--- src/rtl/operand_fetch_pkg.sv ---
// operand_fetch_pkg: shared widths, register address type and ALU op encoding
package operand_fetch_pkg;
   localparam int kDATA_W   = 8;
   localparam int kNUM_REGS = 16;
   localparam int kOP_W     = 4;
   typedef logic [$clog2(kNUM_REGS)-1:0] reg_addr_t;
   typedef enum logic [kOP_W-1:0] {
      kPASS_INPUTA = 4'h0,
      kPASS_INPUTB = 4'h1,
      kADD         = 4'h2,
      kSUB         = 4'h3,
      kAND         = 4'h4,
      kOR          = 4'h5,
      kXOR         = 4'h6,
      kNOT         = 4'h7,
      kSHL         = 4'h8,
      kSHR         = 4'h9
   } op_t;
endpackage

--- src/rtl/operand_fetch_reg_file_core.sv ---
// reg_file_core: register storage, one write port, two combinational read ports
// Ports: clk, rst_n (async, active low); we/waddr/wdata write port;
//        raddr_a/raddr_b -> rdata_a/rdata_b read ports.
// R0 and addresses at or beyond NUM_REGS read as zero and ignore writes.
module reg_file_core
   import operand_fetch_pkg::*;
#(
   parameter int DATA_W   = kDATA_W,
   parameter int NUM_REGS = kNUM_REGS,
   localparam int AW      = $clog2(NUM_REGS)
) (
   input  logic              clk,
   input  logic              rst_n,
   input  logic              we,
   input  logic [AW-1:0]     waddr,
   input  logic [DATA_W-1:0] wdata,
   input  logic [AW-1:0]     raddr_a,
   input  logic [AW-1:0]     raddr_b,
   output logic [DATA_W-1:0] rdata_a,
   output logic [DATA_W-1:0] rdata_b
);
   localparam int DEPTH = 1 << AW;
   logic [DATA_W-1:0] mem [DEPTH];
   logic              waddr_ok;
   assign waddr_ok = waddr != '0 && int'(waddr) < NUM_REGS;
   always_ff @(posedge clk or negedge rst_n) begin
      if (!rst_n) begin
         for (int i = 0; i < DEPTH; i++) mem[i] <= '0;
      end else if (we && waddr_ok) begin
         mem[waddr] <= wdata;
      end
   end
   assign rdata_a = (raddr_a == '0 || int'(raddr_a) >= NUM_REGS) ? '0 : mem[raddr_a];
   assign rdata_b = (raddr_b == '0 || int'(raddr_b) >= NUM_REGS) ? '0 : mem[raddr_b];
endmodule

--- src/rtl/operand_fetch.sv ---
// operand_fetch: register file read with writeback bypass, registered ALU operands, carry flag
// Ports: clk, rst_n (async, active low);
//        issue_valid/alu_op_in/rd_addr_a/rd_addr_b from decode; stall from downstream;
//        wr_en/wr_addr/wr_data writeback (ALU Out); carry_wr_en/carry_in (ALU CarryOut);
//        alu_op/input_a/input_b/op_valid to the ALU; carry_flag architectural carry.
module operand_fetch
   import operand_fetch_pkg::*;
#(
   parameter int DATA_W   = kDATA_W,
   parameter int NUM_REGS = kNUM_REGS,
   localparam int AW      = $clog2(NUM_REGS)
) (
   input  logic              clk,
   input  logic              rst_n,
   input  logic              issue_valid,
   input  op_t               alu_op_in,
   input  logic [AW-1:0]     rd_addr_a,
   input  logic [AW-1:0]     rd_addr_b,
   input  logic              stall,
   input  logic              wr_en,
   input  logic [AW-1:0]     wr_addr,
   input  logic [DATA_W-1:0] wr_data,
   input  logic              carry_wr_en,
   input  logic              carry_in,
   output op_t               alu_op,
   output logic [DATA_W-1:0] input_a,
   output logic [DATA_W-1:0] input_b,
   output logic              op_valid,
   output logic              carry_flag
);
   logic [DATA_W-1:0] rf_a, rf_b, rd_a, rd_b;
   logic [AW-1:0]     cap_a, cap_b;
   logic              wr_ok;
   // A write that will actually land; only such writes may bypass or refresh,
   // so R0 and out-of-range addresses keep reading zero.
   assign wr_ok = wr_en && wr_addr != '0 && int'(wr_addr) < NUM_REGS;
   reg_file_core #(.DATA_W(DATA_W), .NUM_REGS(NUM_REGS)) u_rf (
      .clk     (clk),
      .rst_n   (rst_n),
      .we      (wr_en),
      .waddr   (wr_addr),
      .wdata   (wr_data),
      .raddr_a (rd_addr_a),
      .raddr_b (rd_addr_b),
      .rdata_a (rf_a),
      .rdata_b (rf_b)
   );
   assign rd_a = (wr_ok && wr_addr == rd_addr_a) ? wr_data : rf_a;
   assign rd_b = (wr_ok && wr_addr == rd_addr_b) ? wr_data : rf_b;
   always_ff @(posedge clk or negedge rst_n) begin
      if (!rst_n) begin
         alu_op   <= kPASS_INPUTA;
         input_a  <= '0;
         input_b  <= '0;
         op_valid <= 1'b0;
         cap_a    <= '0;
         cap_b    <= '0;
      end else if (stall) begin
         // Held operands track writebacks to their source so they never go stale.
         if (wr_ok && wr_addr == cap_a) input_a <= wr_data;
         if (wr_ok && wr_addr == cap_b) input_b <= wr_data;
      end else begin
         alu_op   <= alu_op_in;
         op_valid <= issue_valid;
         input_a  <= rd_a;
         input_b  <= rd_b;
         cap_a    <= rd_addr_a;
         cap_b    <= rd_addr_b;
      end
   end
   always_ff @(posedge clk or negedge rst_n) begin
      if (!rst_n) carry_flag <= 1'b0;
      else if (carry_wr_en) carry_flag <= carry_in;
   end
endmodule

--- config.mk ---
export PLATFORM = ihp-sg13g2
export DESIGN_NAME = operand_fetch
export DESIGN_NICKNAME = d
export VERILOG_FILES = /design/src/rtl/operand_fetch_pkg.sv /design/src/rtl/operand_fetch_reg_file_core.sv /design/src/rtl/operand_fetch.sv
export SDC_FILE = /design/constraint.sdc
export NUM_CORES = 1
export LEC_CHECK = 0
export BUFFER_PORTS_ARGS = -buffer_cell sg13g2_buf_2
export CORE_MARGIN = 22
export CORE_UTILIZATION = 50
export DETAILED_ROUTE_END_ITERATION = 16
export MAX_ROUTING_LAYER = Metal4
export PLACE_DENSITY = 0.7
export SYNTH_ARGS = -nofsm -noshare
export SYNTH_HDL_FRONTEND = slang
export SYNTH_SLANG_ARGS = --single-unit
--- constraint.sdc ---
create_clock -name clk -period 1.3 [get_ports clk]
set_clock_uncertainty 0.15 [all_clocks]
set_input_delay 0.13 -clock clk [delete_from_list [all_inputs] [get_ports clk]]
set_output_delay 0.13 -clock clk [all_outputs]
set_load 0.01 [all_outputs]
==> results.ini <==
[sta]
fanout_violations = 1
slew_headroom = 0.834
rsz0062_at_grt = false
hold_viol = 0
fin_crit_ns = 1.24
worstMarginPinSlew_ns = 0.415
final-setup-viol-count = 0
max_freq_mhz = 809
whs_ns = 0.0544
timing.final.max_slew_violations = 0
period_share = 0.951

[placed_design]
place_hpwl_mm = 25.1
port_buffers = 52
dp.cells = 798
gp_congestion = 0.662

[cts]
cts.path.max_buffers = 3
tritoncts = built
clk_pin_slew_ns = 0.03
insertion_delay_ns = 0.37
ctsRootBufferMaster = buf_8
clock_sinks = 150
cts_buffers = 49
cts_max_level = 5

[route]
drt_iter0_drc = 527
antenna_left = 0
drc = 0
firstDrtPassIters = 5
vias = 6346
drt-total-wl_mm = 33.9
wire_per_inst_um = 38.5
via_per_inst = 7.20

[floorplanning]
io_pins = 53
num_rows = 46
dieArea_sq_um = 48000
n_tap_cell = 0
chipWidth_um = 219
die_h_um = 219
initial_core_util = 0.504
core_area_sq_um = 30400

[synthesis]
yosys.area.top_type = dfrbpq_1
synth_comb_area_leader = multiplexers
synth_seq_cells = 150
ys_seq_area_frac = 0.480
avgSynthCellArea_sq_um = 22.5
synthSimpleGateAreaFrac = 0.115
synth_compound_area_frac = 0.0178
synth_cells = 680
syn_nets = 711
synth_top_area_share = 0.480
syn-cell-area_sq_um = 15300
synth_area_leaders = dfrbpq_1 48%, mux2_1 23%, mux4_1 8.0%, nand3_1 4.3%, buf_2 2.3%
yosys.cell_count.top_type = mux2_1
yosys_warnings = 1
synthMuxAreaShare = 0.312
yosys-top-cells-count = 196 x mux2_1, 150 x dfrbpq_1, 73 x nand3_1
synth_ff_type = dfrbpq_1
synth_xor_area_frac = 0.0152
synth_cell_type_count = 27

[finish]
areaGrowthSynthToFinish_pct = 20.4
num-nets-final = 904
drive_gt1_frac = 0.203
diodes = 0
finalNonFillerCells = 881

[grt]
grt_antenna_before_repair = 0
grt_overflow = 0
grt_max_degree = 17
first_global_vias = 6578
grt_use_total = 0.132
grt_pass1_wl_mm = 51.3

[worst_hold_path]
hold_class = in -> reg

[pwr]
peakVddDrop_v = 0.0117
leakagePower_nw = 918
powerDensity_nw_per_um2 = 838

[setup_path]
crit_type = reg -> reg
crit_path_end_kind = flop
required_ns = 1.39
cp_max_fo = 8
worstPathArrival_ns = 1.33
crit_path_start_kind = flop

[status]
status = complete, but fails checks
violations = max-fanout violations

[flow_run]
maxCapViolCount = 0

==> cell families (layout without fill, tap and decap cells) <==
logic type,after synthesis,count (layout)
DFF,150,150
buffers and inverters,78,279
xor gates and xnor gates,16,16
AOI/OAI and AO/OA,26,26
muxes,228,228
and+or+nand+nor,182,182
==> metrics by stage <==
stage / area [sq um] / TNS, ns / power (mW) / setup slack (ns) / utilization
final: 18400 / 0 / 15.5 / 0.0633 / 0.607
after global routing: 18400 / 0 / 15.9 / 0.00149 / 0.607
after CTS: 18400 / 0 / 15.4 / 0.0497 / 0.606
after detailed placement: 16500 / -2.44 / 10.1 / -0.158 / 0.544
after global placement: 16500 / -1.30 / 10.0 / -0.124 / 0.544
after floorplan: 15300 / 0 / 9.33 / 0.100 / -
==> path summary, 6_finish.rpt <==
path	slack, ns	endpoint	from	cells after the start
max in group asynchronous	0.27	input_a[3]	rst_n	4
worst min register to register	0.16	cap_b[1]	cap_b[1]	2
worst max register to register	0.06	input_b[1]	cap_b[2]	5
worst max-delay path	0.06	input_b[1]	cap_b[2]	5
min in group asynchronous	0.28	carry_flag	rst_n	2
worst min-delay path	0.05	cap_a[2]	rd_addr_a[2]	4
==> worst max-delay path, cell delays in order (launching register included) <==
cell and delay, ns:
dfrbpq_1 0.18, xor2_1 0.11, nor4_2 0.20, a21o_1 0.26
nand3_1 0.14, nand3_1 0.07
==> metal layers <==
layer	GRT usage	wire [um]
Metal5	-	0
Metal4	0.00287	1640
Metal3	0.147	14800
Metal2	0.243	17400
==> report_power, final <==
part / internal (mW) / switching, mW
logic: 1.29 / 0.825
registers: 7.50 / 0.531
clock network: 3.67 / 1.64
==> cells in the final DEF, fill, tap and decap left out, types with 4 or more instances in the layout <==
master and n:
buf_4 4, mux4_1 32, nand3_1 73, nand2_1 19, o21ai_1 18, and2_1 16
xor2_1 16, nand2b_1 10, buf_2 84, nand4_1 16, dfrbpq_1 150, mux2_1 196
buf_1 76, nand3b_1 19, nor2_1 13, nor4_1 5, buf_16 17, inv_1 14
dlygate4sd3_1 20, buf_8 64
==> timing repair <==
item / 4_1_cts / 5_1_grt
setup buffers: 0 / 4
hold buffers: 20 / 0
endpoints found under the hold margin: 61 / 0
gates resized for setup: 0 / 3
endpoints found under the setup margin: 0 / 10
==> area by class of cell <==
class	count	area [sq um]
fill	1413	11900
timing repair buffer	216	2470
clock buffer	49	1500
sequential	150	7350
inverter	4	21.8
multi-input combinational	452	7040
clock inverter	10	54.4
==> state kept, by name (all words and copies together) (netlist names) <==
name / flops
alu_op: 4
cap_a: 4
cap_b: 4
carry_flag: 1
input_a: 8
input_b: 8
op_valid: 1
u_rf.mem: 120
Note: power is estimated with default switching activity, not from simulation.
